File: config.mk
export PLATFORM = ihp-sg13g2
export DESIGN_NAME = conv_output_collector_flat
export DESIGN_NICKNAME = d
export VERILOG_FILES = /design/src/rtl/conv_pkg.sv /design/src/rtl/conv_output_collector_if.sv /design/src/rtl/sync_fifo_fwft.sv /design/src/rtl/conv_output_collector.sv /design/src/flat_wrapper.sv
export SDC_FILE = /design/constraint.sdc
export NUM_CORES = 1
export LEC_CHECK = 0
export ABC_AREA = 1
export BUFFER_PORTS_ARGS = -buffer_cell sg13g2_buf_4
export CORE_ASPECT_RATIO = 0.8
export CORE_UTILIZATION = 50
export CTS_CLUSTER_DIAMETER = 120
export CTS_CLUSTER_SIZE = 5
export DETAILED_ROUTE_END_ITERATION = 8
export GPL_TIMING_DRIVEN = 0
export PLACE_DENSITY = 0.7
export SLEW_MARGIN = 5
export SYNTH_ARGS = -nofsm -noshare
export SYNTH_HDL_FRONTEND = slang
export SYNTH_SLANG_ARGS = --single-unit
File: constraint.sdc
create_clock -name clk -period 1.63 [get_ports clk]
set_input_delay 0.163 -clock clk [delete_from_list [all_inputs] [get_ports clk]]
set_output_delay 0.163 -clock clk [all_outputs]
set_load 0.01 [all_outputs]
File: src/rtl/conv_pkg.sv
// Shared definitions for the convolution output collector: collector FSM
// state type, coordinate width and the per-layer output count helper.
package conv_pkg;

  localparam int unsigned COORD_WIDTH = 32;

  typedef enum logic [1:0] {
    IDLE,
    COLLECT,
    DONE
  } collector_state_e;

  // Number of output pixels a layer delivers to the host.
  function automatic logic [31:0] total_outputs(input int unsigned w,
                                                input int unsigned h,
                                                input int unsigned c);
    return 32'(w * h * c);
  endfunction

endpackage

File: src/rtl/conv_output_collector_if.sv
// Pixel bus of the output collector: result pixels in from the datapath,
// requantised pixels out to the host over valid/ready.
// master: datapath + host side; slave: collector side.
interface conv_output_collector_if #(
  parameter int unsigned ACC_WIDTH = 32,
  parameter int unsigned OUT_WIDTH = 16
);

  logic                                 in_valid;
  logic [ACC_WIDTH-1:0]                 in_data;
  logic [conv_pkg::COORD_WIDTH-1:0]     in_x;
  logic [conv_pkg::COORD_WIDTH-1:0]     in_y;
  logic [conv_pkg::COORD_WIDTH-1:0]     in_ch;

  logic                                 out_valid;
  logic                                 out_ready;
  logic [OUT_WIDTH-1:0]                 out_data;
  logic [conv_pkg::COORD_WIDTH-1:0]     out_x;
  logic [conv_pkg::COORD_WIDTH-1:0]     out_y;
  logic [conv_pkg::COORD_WIDTH-1:0]     out_ch;

  modport master (
    output in_valid, in_data, in_x, in_y, in_ch, out_ready,
    input  out_valid, out_data, out_x, out_y, out_ch
  );

  modport slave (
    input  in_valid, in_data, in_x, in_y, in_ch, out_ready,
    output out_valid, out_data, out_x, out_y, out_ch
  );

endinterface

File: src/rtl/sync_fifo_fwft.sv
// Synchronous first-word-fall-through FIFO. Head word is presented on
// rd_data whenever the FIFO is non-empty (zero when empty). A push and a
// pop in the same cycle are both accepted even when full. clear empties
// the FIFO synchronously and takes priority over push/pop.
module sync_fifo_fwft #(
  parameter int unsigned WIDTH = 8,
  parameter int unsigned DEPTH = 8
) (
  input  logic                     clk,
  input  logic                     arst_n_in,
  input  logic                     clear,
  input  logic                     push,
  input  logic [WIDTH-1:0]         wr_data,
  input  logic                     pop,
  output logic [WIDTH-1:0]         rd_data,
  output logic                     full,
  output logic                     empty,
  output logic [$clog2(DEPTH):0]   level
);

  localparam int unsigned AW = $clog2(DEPTH);

  logic [WIDTH-1:0] mem [DEPTH];
  logic [AW-1:0]    wr_ptr;
  logic [AW-1:0]    rd_ptr;
  logic             do_push;
  logic             do_pop;

  assign full    = (level == (AW+1)'(DEPTH));
  assign empty   = (level == '0);
  assign do_pop  = pop && !empty;
  assign do_push = push && (!full || do_pop);
  assign rd_data = empty ? '0 : mem[rd_ptr];

  // Storage write; contents need no reset since reads are gated by empty.
  always_ff @(posedge clk) begin
    if (do_push && !clear) begin
      mem[wr_ptr] <= wr_data;
    end
  end

  // Pointer and occupancy bookkeeping.
  always_ff @(posedge clk or negedge arst_n_in) begin
    if (!arst_n_in) begin
      wr_ptr <= '0;
      rd_ptr <= '0;
      level  <= '0;
    end else if (clear) begin
      wr_ptr <= '0;
      rd_ptr <= '0;
      level  <= '0;
    end else begin
      if (do_push) begin
        wr_ptr <= wr_ptr + 1'b1;
      end
      if (do_pop) begin
        rd_ptr <= rd_ptr + 1'b1;
      end
      case ({do_push, do_pop})
        2'b10:   level <= level + 1'b1;
        2'b01:   level <= level - 1'b1;
        default: level <= level;
      endcase
    end
  end

endmodule

File: src/rtl/conv_output_collector.sv
// Convolution output collector: captures final output pixels, requantises
// the accumulator (arithmetic shift + saturation), buffers the result in a
// FWFT FIFO and streams it to the host. Counts delivered pixels and pulses
// done on the last one of a layer. The producer cannot be stalled, so a
// push into a full FIFO drops the pixel and sets the sticky overflow flag.
// Build option: OUTPUT_RELU_EN forces negative requantised values to zero.
module conv_output_collector
  import conv_pkg::*;
#(
  parameter int unsigned ACC_WIDTH          = 32,
  parameter int unsigned OUT_WIDTH          = 16,
  parameter int unsigned SHIFT              = 8,
  parameter int unsigned FIFO_DEPTH         = 8,
  parameter int unsigned FEATURE_MAP_WIDTH  = 1024,
  parameter int unsigned FEATURE_MAP_HEIGHT = 1024,
  parameter int unsigned OUTPUT_NB_CHANNELS = 64
) (
  input  logic                          clk,
  input  logic                          arst_n_in,
  input  logic                          start,
  conv_output_collector_if.slave        bus,
  output logic [$clog2(FIFO_DEPTH):0]   fifo_level,
  output logic                          overflow,
  output logic                          done
);

  localparam int unsigned ENTRY_W = OUT_WIDTH + 3 * COORD_WIDTH;
  localparam logic [31:0] TOTAL =
    total_outputs(FEATURE_MAP_WIDTH, FEATURE_MAP_HEIGHT, OUTPUT_NB_CHANNELS);
  localparam logic signed [ACC_WIDTH-1:0] SAT_MAX =
    {{(ACC_WIDTH-OUT_WIDTH+1){1'b0}}, {(OUT_WIDTH-1){1'b1}}};
  localparam logic signed [ACC_WIDTH-1:0] SAT_MIN =
    {{(ACC_WIDTH-OUT_WIDTH+1){1'b1}}, {(OUT_WIDTH-1){1'b0}}};

  collector_state_e state;
  logic [31:0]      popped_cnt;

  logic signed [ACC_WIDTH-1:0] shifted;
  logic [OUT_WIDTH-1:0]        sat_word;
  logic [OUT_WIDTH-1:0]        q_word;

  logic                        stage_valid;
  logic [OUT_WIDTH-1:0]        stage_word;
  logic [COORD_WIDTH-1:0]      stage_x;
  logic [COORD_WIDTH-1:0]      stage_y;
  logic [COORD_WIDTH-1:0]      stage_ch;

  logic                        capture;
  logic                        clr;
  logic                        pop;
  logic                        drop;
  logic                        last_pop;
  logic                        fifo_full;
  logic                        fifo_empty;
  logic [ENTRY_W-1:0]          fifo_wr;
  logic [ENTRY_W-1:0]          fifo_rd;

  assign capture  = bus.in_valid && (state == COLLECT);
  assign clr      = start && (state != COLLECT);
  assign pop      = bus.out_valid && bus.out_ready;
  assign drop     = stage_valid && fifo_full && !pop;
  assign last_pop = (state == COLLECT) && pop && (popped_cnt == TOTAL - 32'd1);
  assign done     = last_pop;

  // Requantise: arithmetic shift, saturate to OUT_WIDTH, optional ReLU.
  always_comb begin
    shifted = $signed(bus.in_data) >>> SHIFT;
    if (shifted > SAT_MAX) begin
      sat_word = SAT_MAX[OUT_WIDTH-1:0];
    end else if (shifted < SAT_MIN) begin
      sat_word = SAT_MIN[OUT_WIDTH-1:0];
    end else begin
      sat_word = shifted[OUT_WIDTH-1:0];
    end
`ifdef OUTPUT_RELU_EN
    q_word = sat_word[OUT_WIDTH-1] ? '0 : sat_word;
`else
    q_word = sat_word;
`endif
  end

  // Stage 1: register the requantised word and coordinates of a captured pixel.
  always_ff @(posedge clk or negedge arst_n_in) begin
    if (!arst_n_in) begin
      stage_valid <= 1'b0;
      stage_word  <= '0;
      stage_x     <= '0;
      stage_y     <= '0;
      stage_ch    <= '0;
    end else begin
      stage_valid <= capture;
      if (capture) begin
        stage_word <= q_word;
        stage_x    <= bus.in_x;
        stage_y    <= bus.in_y;
        stage_ch   <= bus.in_ch;
      end
    end
  end

  assign fifo_wr = {stage_word, stage_x, stage_y, stage_ch};

  sync_fifo_fwft #(
    .WIDTH (ENTRY_W),
    .DEPTH (FIFO_DEPTH)
  ) u_fifo (
    .clk       (clk),
    .arst_n_in (arst_n_in),
    .clear     (clr),
    .push      (stage_valid),
    .wr_data   (fifo_wr),
    .pop       (pop),
    .rd_data   (fifo_rd),
    .full      (fifo_full),
    .empty     (fifo_empty),
    .level     (fifo_level)
  );

  assign bus.out_valid = !fifo_empty;
  assign {bus.out_data, bus.out_x, bus.out_y, bus.out_ch} = fifo_rd;

  // Layer FSM with delivered-pixel counter and sticky overflow flag.
  always_ff @(posedge clk or negedge arst_n_in) begin
    if (!arst_n_in) begin
      state      <= IDLE;
      popped_cnt <= '0;
      overflow   <= 1'b0;
    end else begin
      case (state)
        IDLE:    if (start) state <= COLLECT;
        COLLECT: if (last_pop) state <= DONE;
        DONE:    state <= start ? COLLECT : IDLE;
        default: state <= IDLE;
      endcase

      if (clr) begin
        popped_cnt <= '0;
      end else if ((state == COLLECT) && pop) begin
        popped_cnt <= popped_cnt + 32'd1;
      end

      if (clr) begin
        overflow <= 1'b0;
      end else if (drop) begin
        overflow <= 1'b1;
      end
    end
  end

endmodule

File: src/flat_wrapper.sv
// flat-port wrapper written by rule: the top's interface ports become plain ports
module conv_output_collector_flat import conv_pkg::*;
#(
  parameter int unsigned ACC_WIDTH          = 32,
  parameter int unsigned OUT_WIDTH          = 16,
  parameter int unsigned SHIFT              = 8,
  parameter int unsigned FIFO_DEPTH         = 8,
  parameter int unsigned FEATURE_MAP_WIDTH  = 1024,
  parameter int unsigned FEATURE_MAP_HEIGHT = 1024,
  parameter int unsigned OUTPUT_NB_CHANNELS = 64
)
  (clk, arst_n_in, start, fifo_level, overflow, done, bus_in_valid, bus_in_data, bus_in_x, bus_in_y, bus_in_ch, bus_out_ready, bus_out_valid, bus_out_data, bus_out_x, bus_out_y, bus_out_ch);
  conv_output_collector_if #(.ACC_WIDTH(ACC_WIDTH), .OUT_WIDTH(OUT_WIDTH)) bus_i ();
  input  logic clk;
  input  logic arst_n_in;
  input  logic start;
  output logic [$clog2(FIFO_DEPTH):0] fifo_level;
  output logic overflow;
  output logic done;
  input wire logic [$bits(bus_i.in_valid)-1:0] bus_in_valid;
  input wire logic [$bits(bus_i.in_data)-1:0] bus_in_data;
  input wire logic [$bits(bus_i.in_x)-1:0] bus_in_x;
  input wire logic [$bits(bus_i.in_y)-1:0] bus_in_y;
  input wire logic [$bits(bus_i.in_ch)-1:0] bus_in_ch;
  input wire logic [$bits(bus_i.out_ready)-1:0] bus_out_ready;
  output wire logic [$bits(bus_i.out_valid)-1:0] bus_out_valid;
  output wire logic [$bits(bus_i.out_data)-1:0] bus_out_data;
  output wire logic [$bits(bus_i.out_x)-1:0] bus_out_x;
  output wire logic [$bits(bus_i.out_y)-1:0] bus_out_y;
  output wire logic [$bits(bus_i.out_ch)-1:0] bus_out_ch;
  assign bus_i.in_valid = bus_in_valid;
  assign bus_i.in_data = bus_in_data;
  assign bus_i.in_x = bus_in_x;
  assign bus_i.in_y = bus_in_y;
  assign bus_i.in_ch = bus_in_ch;
  assign bus_i.out_ready = bus_out_ready;
  assign bus_out_valid = bus_i.out_valid;
  assign bus_out_data = bus_i.out_data;
  assign bus_out_x = bus_i.out_x;
  assign bus_out_y = bus_i.out_y;
  assign bus_out_ch = bus_i.out_ch;
  conv_output_collector #(.ACC_WIDTH(ACC_WIDTH), .OUT_WIDTH(OUT_WIDTH), .SHIFT(SHIFT), .FIFO_DEPTH(FIFO_DEPTH), .FEATURE_MAP_WIDTH(FEATURE_MAP_WIDTH), .FEATURE_MAP_HEIGHT(FEATURE_MAP_HEIGHT), .OUTPUT_NB_CHANNELS(OUTPUT_NB_CHANNELS)) u_core (.clk(clk), .arst_n_in(arst_n_in), .start(start), .bus(bus_i), .fifo_level(fifo_level), .overflow(overflow), .done(done));
endmodule
==> flow_summary.yaml, run 1 <==
run_status:
  status: "complete, but fails checks"
  violations: "fanout limit, setup timing"
synth:
  synth_compound_area_share_pct: 13.8
  synthCells: 5118
  synth_xor_area_share_pct: 0.0504
  synth_mux_area_share_pct: 0
  synth-simple-area-share_pct: 21.6
  synth_seq_cells: 1054
  syn_area_per_cell_um2: 16.9
  ys.warnings.count: 1
  yosys-top-cells-area: "dfrbpq_1 (60%), o21ai_1 (9.9%), nand2_1 (8.3%)"
  synth_cell_type_count: 29
  yosysSeqAreaShare_pct: 59.7
  synth_comb_area_leader: "simple AND/OR/NAND/NOR gates"
  synth_top_area_share_pct: 59.7
  synth_top_area_cell: "dfrbpq_1"
  syn-cell-area_um2: 86400
min_path:
  hold_path_class: "primary input to flop"
route:
  drt-total-wl_mm: 353
  wl_metal2_mm: 137
  metal3_length_mm: 145
  vias_per_cell: 7.16
  drc: 0
  drtAntennaViolNets: 0
  highest_layer: "Metal5"
  wl_per_cell_um: 47.4
  num_vias: 53400
  drt_iter0_drc: 7225
  dr.pass1.iters: 5
  route.metal4.wl_mm: 65.7
grt:
  grt_pass1_wl_mm: 426
  overflow: 0
  grt_pass1_vias: 47800
  grt_start_max_net_pins: 17
  grt_use_total_pct: 18.9
  antenna_found_initial: 1
clock_tree:
  cts_max_path_buffers: 4
  path_clk_slew_ns: 0.02
  cts_made_buffers: 260
  cts-root-buf: "buf_16"
  clock_sinks: 1054
  cts.htree.levels: 5
  tritoncts: "built"
  insertion_delay_ns: 0.46
placement:
  dp_hpwl_mm: 206
  place_area_um2: 100000
  port_buffers: 243
  placedCellCount: 6784
  globalplace.congestion: 0.495
sta:
  rsz0062_at_grt: "yes"
  fanout_violations: 1
  tightest_slew_ns: 0.486
  finalHoldViolCount: 0
  holdWs_ns: 0.158
  fin_skew_ns: 0.0408
  maxSlewHeadroom_pct: 80.6
  fin_tns_setup_ns: -222.11
  finalCritPeriodShare_pct: 133
  fin_ws_ns: -0.536
  setup_violations: 1049
  fmax_mhz: 462
  finalMaxSlewViolations: 0
  finalCriticalPeriod_ns: 2.17
die:
  taps: 0
  die_y_um: 407
  start_util_pct: 50.3
  die_w_um: 500
  pin_count: 252
  core.rowCount: 98
  core_um2: 172000
  dieArea_um2: 203000
setup_path:
  cp_data_arrival_time_ns: 2.00
  start_kind: "flop"
  crit_path_max_incr_delay_ns: 0.21
  path_max_fanout: 8
  slowest_stage: "dfrbpq_2"
  crit_chain: "buf_8 -> buf_16 -> nor2_2 -> buf_8 -> buf_16 -> buf_16 -> buf_8 -> buf_16 -> buf_16 -> a22oi_1 -> nand3_1 -> and3_2 -> buf_8"
  crit_buf_inv: 9
  crit_top_cell: "buf_16"
  cp-end-kind: "output pin"
  critPathKind: "flop to output pin"
  cp_top_family: "buffers and inverters"
  required_ns: 1.47
power:
  total_power_mw: 142
  ir_worst_vdd_v: 0.0225
  leakagePower_nw: 4060
  power_density_nw_per_um2: 1060
finish:
  layout_commonest_cell: "dfrbpq_1"
  fillers: 5501
  finalInstanceArea_um2: 134000
  instances_no_fill: 7461
  synthToLayoutAreaGrowth_pct: 54.8
  multi_input_area_um2: 31300
  fin_nets: 7579
  final_cell_mix: "dfrbpq_1 (1,034), o21ai_1 (942), tiehi (896)"
  seq_area_um2: 51700
  drive_above_1_share_pct: 21.2
run:
  cap_violations: 0
==> Yosys cell counts, drive strengths merged <==
master,number
a21oi,172
a221oi,1
a22oi,170
and2,4
and3,115
and4,1
buf,404
dfrbpq,1054
inv,148
nand2,995
nand2b,455
nand3,461
nand3b,3
nand4,9
nor2,146
nor2b,13
nor3,18
nor4,3
o21ai,942
tiehi,1
xnor2,3
==> power by group <==
group          internal, mW  total, mW  switching [mW]
Combinational          25.6       52.9            27.3
Sequential             49.5       54.1            4.63
Clock                  24.3       35.0            10.7
Total                  99.4        142            42.6
==> metrics by stage <==
| stage | util, % | setup WS (ns) |
|---|---|---|
| after floorplan | - | 0.238 |
| after global routing | 77.8 | -0.690 |
| after detailed placement | 58.3 | -1.64 |
| after global placement | 56.1 | -1.20 |
| final | 77.8 | -0.536 |
| after CTS | 74.4 | -0.560 |
==> per-layer routing <==
metal / vias up / GRT usage, %
Metal5: - / 0.359
Metal4: 518 / 5.70
Metal3: 5946 / 30.6
Metal2: 25000 / 40.0
Metal1: 22000 / -
==> repair_timing <==
action / 4_1_cts / 5_1_grt
gates cloned: 0 / 0
gates resized for setup: 1553 / 647
setup buffers: 187 / 172
hold buffers: 115 / 0
pin swaps: 128 / 133
endpoints found under the setup margin: 1111 / 1105
endpoints found under the hold margin: 117 / 0
==> path summary, 6_finish.rpt <==
kind                                     startpoint                        to  slack (ns)  cells past startpoint
max in group asynchronous                 arst_n_in    u_core.u_fifo.level[3]        0.28                      6
hold reg to reg            u_core.u_fifo.mem[0][74]  u_core.u_fifo.mem[0][74]        0.28                      2
setup reg to reg                    u_core.state[0]  u_core.u_fifo.mem[3][60]       -0.47                     17
setup / recovery            u_core.u_fifo.rd_ptr[0]           bus_out_data[1]       -0.54                     13
hold / removal                      bus_in_data[23]      u_core.stage_word[7]        0.16                      6
min in group asynchronous                 arst_n_in         u_core.stage_x[5]        0.26                      2
==> area by class of cell <==
type                       instances  area share (%)
multi-input combinational       3511            23.4
clock inverter                     1         0.00407
buffer                           355            5.52
inverter                         148           0.649
tie                              896            4.86
timing repair buffer            1220            17.7
clock buffer                     273            9.25
sequential                      1054            38.6
antenna                            3          0.0122
==> logic make-up (layout without fill, tap and decap cells) <==
family | count (synthesis) | count (layout)
flip-flops | 1054 | 1054
AND/OR/NAND/NOR | 2223 | 2223
AO/OA/AOI/OAI | 1285 | 1285
other | 1 | 899
buffers and inverters | 552 | 1997
XOR/XNOR | 3 | 3
==> worst register-to-register path, stage delays in order, from the launching register on <==
cell and delay [ns]:
dfrbpq_2 0.18, nor2b_2 0.11, buf_2 0.09, nor2_2 0.04, inv_2 0.03, and2_2 0.15, buf_8 0.11, buf_16 0.07
buf_1 0.07, nand4_1 0.12, buf_4 0.15, buf_16 0.10, buf_8 0.08, buf_16 0.07, buf_16 0.08, buf_2 0.12
buf_2 0.17, o21ai_1 0.21
==> sequential cells by signal, indices dropped and copies added, names as in the netlist <==
| signal | cells |
|---|---|
| u_core.u_fifo.mem | 896 |
| u_core.popped_cnt | 32 |
| u_core.stage_ch | 32 |
| u_core.stage_x | 32 |
| u_core.stage_y | 32 |
| u_core.stage_word | 16 |
| u_core.u_fifo.level | 4 |
| u_core.u_fifo.rd_ptr | 3 |
| u_core.u_fifo.wr_ptr | 3 |
| u_core.state | 2 |
| u_core.overflow | 1 |
| u_core.stage_valid | 1 |
Note: power is estimated with default switching activity, not from simulation.
==> run 2, diff against run 1 <==
ABC_AREA = default   (was 1)
PLACE_DENSITY = 0.73   (was 0.7)
clock period = 1.9 ns   (was 1.63 ns; I/O delays follow)
==> flow_summary.yaml, run 2 <==
setup_path:
  required_ns: 2.20
  cp_data_arrival_time_ns: 2.10
  critPathKind: "flop to flop"
  path_max_fanout: 8
  reg2reg_slack_ns: 0.10
  cp-end-kind: "flop"
  rr_worst_depth: 12
  start_kind: "flop"
power:
  power_density_nw_per_um2: 906
  ir_worst_vdd_v: 0.0220
  total_power_mw: 106
  leakagePower_nw: 4720
clock_tree:
  path_clk_slew_ns: 0.02
  cts.htree.levels: 5
  cts_max_path_buffers: 4
  tritoncts: "built"
  cts-root-buf: "buf_16"
  clock_sinks: 1054
  insertion_delay_ns: 0.42
  cts_made_buffers: 260
sta:
  tightest_slew_ns: 0.439
  fmax_mhz: 556
  finalCriticalPeriod_ns: 1.80
  fin_tns_setup_ns: 0
  finalHoldViolCount: 0
  fin_skew_ns: 0.0119
  fin_ws_ns: 0.100
  maxSlewHeadroom_pct: 82.5
  finalMaxSlewViolations: 0
  finalCritPeriodShare_pct: 94.7
  fanout_violations: 1
  setup_violations: 0
run:
  cap_violations: 0
synth:
  synth_seq_cells: 1054
  synthCells: 3253
  yosys-top-cells-area: "dfrbpq_1 (59%), mux2_1 (21%), mux4_1 (9.7%)"
  syn_area_per_cell_um2: 27.1
  synth_ff_type: "dfrbpq_1"
  synth_top_area_share_pct: 58.6
  synth_cell_type_count: 35
  ys.warnings.count: 1
  post-synth-top-count-cell: "dfrbpq_1"
  syn-cell-area_um2: 88100
  synth_top_area_cell: "dfrbpq_1"
  yosysSeqAreaShare_pct: 58.6
  ys_top_cells_by_count: "dfrbpq_1 (1,054), mux2_1 (998), mux4_1 (224)"
die:
  core_um2: 174000
  taps: 0
  dieArea_um2: 207000
  die_y_um: 410
  start_util_pct: 50.7
  die_w_um: 504
  core.rowCount: 98
  pin_count: 252
route:
  wl_metal2_mm: 97.0
  drt-total-wl_mm: 187
  dr.pass1.iters: 5
  drtAntennaViolNets: 0
  drc: 0
  route.metal4.wl_mm: 2.44
  highest_layer: "Metal5"
  metal3_length_mm: 87.1
  num_vias: 30100
  vias_per_cell: 5.88
  wl_per_cell_um: 36.5
  drt_iter0_drc: 1306
finish:
  fin_nets: 5232
  synthToLayoutAreaGrowth_pct: 33.0
  diodes: 0
  final_cell_mix: "dfrbpq_1 (1,048), mux2_1 (998), tiehi (896)"
  largest_register_ffs: 896
  layout_commonest_cell: "dfrbpq_1"
  top_register: "u_core.u_fifo.mem"
  finalInstanceArea_um2: 117000
  drive_above_1_share_pct: 17.9
  fillers: 7112
placement:
  dp_hpwl_mm: 135
  preCtsSetupSlack_ns: -0.906
  place_area_um2: 101000
  port_buffers: 242
  globalplace.congestion: 0.494
grt:
  grt_pass1_vias: 33100
  grt_use_total_pct: 11.4
  antenna_found_initial: 1
  grt_pass1_wl_mm: 272
  grt_start_max_net_pins: 17
  overflow: 0
run_status:
  violations: "fanout limit"
  status: "complete, but fails checks"
min_path:
  hold_path_class: "primary input to flop"
  hold_depth: 5
[run 2: cell types whose count changed in the layout (fill, tap and decap cells not counted), sizes merged, moves of 49 or more]
| cell | before | now |
|---|---|---|
| a21oi | 172 | 123 |
| and3 | 115 | 3 |
| nor2 | 146 | 49 |
| mux4 | 0 | 224 |
| o21ai | 942 | 31 |
| nand2 | 995 | 150 |
| mux2 | 0 | 998 |
| a22oi | 170 | 1 |
| nand3 | 461 | 20 |
| nand2b | 455 | 116 |
| buf | 1733 | 1220 |
| inv | 149 | 16 |
[run 2: what timing repair did]
action,in CTS,in global routing
endpoints found under the hold margin,113,0
setup buffers,4,6
hold buffers,113,0
resized for setup,360,111
endpoints found under the setup margin,798,565
pin swaps,7,6
[run 2: worst paths after layout]
kind | from | endpoint
max | u_core.u_fifo.level[1] | u_core.u_fifo.mem[7][63]
min | bus_in_valid | u_core.stage_word[7]
max reg2reg | u_core.u_fifo.level[1] | u_core.u_fifo.mem[7][63]
min reg2reg | u_core.overflow | u_core.overflow
max in group asynchronous | arst_n_in | u_core.u_fifo.level[2]
min in group asynchronous | arst_n_in | u_core.stage_y[18]
[run 2: logic make-up after synthesis]
group	Yosys count	synth area share, %
flip-flops	1054	58.6
multiplexers	1222	30.2
buffers and inverters	386	5.13
AND/OR/NAND/NOR	406	3.95
AO/OA/AOI/OAI	163	1.72
XOR/XNOR	21	0.346
other	1	0.00824
[run 2: per-layer routing]
layer,up-vias,GRT usage [%]
Metal1,15600,-
Metal2,14100,26.5
Metal3,304,19.5
Metal4,6,0.122
Metal5,-,0.0244
[run 2: where the power goes]
group | switching, mW | internal, mW
sequential | 3.28 | 43.2
combinational | 12.1 | 18.4
clock | 8.30 | 20.8
total | 23.6 | 82.4
[run 2: final cells by class]
| type | count | area, µm² | area share [%] |
|---|---|---|---|
| Multi-Input combinational cell | 1812 | 32200 | 27.5 |
| Timing Repair Buffer | 696 | 9370 | 7.99 |
| Clock buffer | 273 | 12400 | 10.6 |
| Clock inverter | 1 | 5.44 | 0.00465 |
| Sequential cell | 1054 | 51600 | 44.1 |
| Inverter | 15 | 87.1 | 0.0743 |
| Tie cell | 896 | 6500 | 5.55 |
| Buffer | 364 | 4990 | 4.26 |
[run 2: metrics by stage]
step | util (%) | cells | hold WS, ns
2_1_floorplan | - | 4148 | 0.271
6_report | 67.4 | 5111 | 0.109
3_3_place_gp | 56.5 | 4390 | 0.284
4_1_cts | 67.1 | 5109 | 0.0331
3_5_place_dp | 57.9 | 4721 | 0.286
5_1_grt | 67.4 | 5111 | 0.0632
[run 2: worst max-delay path, stage by stage, from the launching register on]
cell	delay [ns]
dfrbpq_2	0.18
buf_4	0.09
buf_4	0.11
nor3_2	0.05
a221oi_1	0.18
and2_2	0.17
buf_2	0.09
nand3_1	0.11
buf_8	0.14
buf_16	0.11
buf_16	0.09
buf_2	0.17
mux2_1	0.17
==> run 3, diff against run 2 <==
CORE_ASPECT_RATIO = default   (was 0.8)
==> flow_summary.yaml, run 3 (synthesized netlist as in run 2, its figures left out) <==
clock_tree:
  cts_max_path_buffers: 4
  cts-root-buf: "buf_16"
  cts_made_buffers: 260
  tritoncts: "built"
  clock_sinks: 1054
  insertion_delay_ns: 0.43
  cts.htree.levels: 5
  path_clk_slew_ns: 0.02
die:
  core_um2: 174000
  dieArea_um2: 207000
  core.rowCount: 110
  pin_count: 252
  die_y_um: 455
  die_w_um: 455
  start_util_pct: 50.6
  taps: 0
finish:
  fillers: 7064
  post-route-util_pct: 67.6
  multi_input_area_um2: 32400
  layout_commonest_cell: "dfrbpq_1"
  top_register: "u_core.u_fifo.mem"
  diodes: 0
  largest_register_ffs: 896
  seq_area_um2: 51600
  synthToLayoutAreaGrowth_pct: 33.7
  fin_nets: 5250
  drive_above_1_share_pct: 18.6
  final_cell_mix: "dfrbpq_1 (1,047), mux2_1 (998), tiehi (896)"
setup_path:
  path_max_fanout: 8
  critPathKind: "flop to flop"
  cp_top_family: "buffers and inverters"
  crit_chain: "nand2b_1 -> buf_4 -> buf_8 -> a221oi_1 -> buf_2 -> and2_2 -> buf_2 -> nand3_1 -> buf_8 -> buf_4 -> buf_1 -> mux2_1"
  crit_buf_inv: 7
  required_ns: 2.20
  cp-end-kind: "flop"
  start_kind: "flop"
  cp_data_arrival_time_ns: 2.14
  crit_path_max_incr_delay_ns: 0.22
  slowest_stage: "buf_1"
power:
  power_frac_seq_pct: 43.6
  total_power_mw: 107
  swShare_pct: 22.2
  clockPowerShare_pct: 27.2
  pwr-share-comb_pct: 29.2
  leakagePower_nw: 4740
  power_density_nw_per_um2: 905
  ir_worst_vdd_v: 0.0169
  switchingPower_mw: 23.7
  p_int_mw: 82.9
sta:
  fin_skew_ns: 0.0107
  fmax_mhz: 546
  tightest_slew_ns: 0.540
  setup_violations: 0
  fanout_violations: 1
  finalCriticalPeriod_ns: 1.83
  finalCritPeriodShare_pct: 96.4
  finalMaxSlewViolations: 0
  finalHoldViolCount: 0
  maxSlewHeadroom_pct: 78.5
  rsz0062_at_grt: "yes"
min_path:
  hold_path_class: "primary input to flop"
placement:
  dp_hpwl_mm: 133
  globalplace.congestion: 0.497
  port_buffers: 242
grt:
  grt_use_total_pct: 11.3
  grt_pass1_wl_mm: 269
  grt_pass1_vias: 32800
  use_metal3_pct: 18.2
  globalRoute.busiestLayer: "Metal2"
  antenna_found_initial: 0
  grt_start_max_net_pins: 17
  overflow: 0
  use_metal4_pct: 0.0600
  grt_use_metal2_pct: 27.6
route:
  dr.pass1.iters: 5
  drc: 0
  drtAntennaViolNets: 0
  vias_per_cell: 5.89
  drt-total-wl_mm: 183
  wl_per_cell_um: 35.7
  num_vias: 30200
  drt_iter0_drc: 1473
run:
  cap_violations: 0
run_status:
  violations: "fanout limit"
  status: "complete, but fails checks"
[run 3: what timing repair did]
item | 4_1_cts | 5_1_grt
pin swaps | 4 | 13
hold buffers | 114 | 0
setup endpoints to repair | 897 | 571
hold endpoints to repair | 114 | 0
setup buffers | 17 | 11
resized for setup | 402 | 131
[run 3: area by class of cell]
class,instances,share of cell area [%]
Buffer,364,4.30
Clock buffer,273,10.5
Clock inverter,1,0.00462
Inverter,15,0.0739
Multi-Input combinational cell,1812,27.5
Sequential cell,1054,43.8
Tie cell,896,5.52
Timing Repair Buffer,714,8.28
[run 3: worst register-to-register path: stages, from the launching register on]
cell	delay, ns
dfrbpq_1	0.17
nand2b_1	0.08
buf_4	0.08
buf_8	0.08
a221oi_1	0.16
buf_2	0.13
and2_2	0.12
buf_2	0.10
nand3_1	0.13
buf_8	0.14
buf_4	0.10
buf_1	0.22
mux2_1	0.19
[run 3: per-stage QoR]
| stage | worst slack [ns] | hold slack [ns] | area (µm²) | TNS, ns | std cells |
|---|---|---|---|---|---|
| after floorplan | 0.594 | 0.271 | 94600 | 0 | 4148 |
| after global placement | -0.128 | 0.285 | 98100 | -3.09 | 4390 |
| after detailed placement | -0.815 | 0.289 | 101000 | -193.72 | 4723 |
| after CTS | -0.0310 | 0.0102 | 117000 | -0.121 | 5123 |
| after global routing | -0.0752 | 0.0479 | 118000 | -1.13 | 5129 |
| final | 0.0684 | 0.0947 | 118000 | 0 | 5129 |
[run 3: final timing paths]
kind | startpoint | end | slack [ns] | cells past startpoint
hold / removal | bus_in_valid | u_core.stage_word[5] | 0.09 | 5
hold reg to reg | u_core.popped_cnt[3] | u_core.popped_cnt[3] | 0.29 | 1
min in group asynchronous | arst_n_in | u_core.stage_y[31] | 0.73 | 3
setup reg to reg | u_core.state[1] | u_core.u_fifo.mem[7][41] | 0.07 | 12
setup / recovery | u_core.state[1] | u_core.u_fifo.mem[7][41] | 0.07 | 12
max in group asynchronous | arst_n_in | u_core.popped_cnt[10] | 0.29 | 6
[run 3: routing by layer]
metal / vias up / wire, µm
Metal1: 15700 / -
Metal2: 14200 / 99500
Metal3: 349 / 81000
Metal4: 4 / 2580
Metal5: - / 19
[run 3: power groups by stage]
| stage | Combinational [mW] | Clock, mW | Sequential (mW) |
|---|---|---|---|
| after detailed placement | 28.1 | 0 | 46.6 |
| after floorplan | 19.0 | 0 | 45.3 |
| final | 31.1 | 29.1 | 46.5 |
| after global routing | 33.2 | 30.1 | 47.2 |
| after global placement | 26.8 | 0 | 46.3 |
| after CTS | 30.6 | 29.1 | 46.5 |
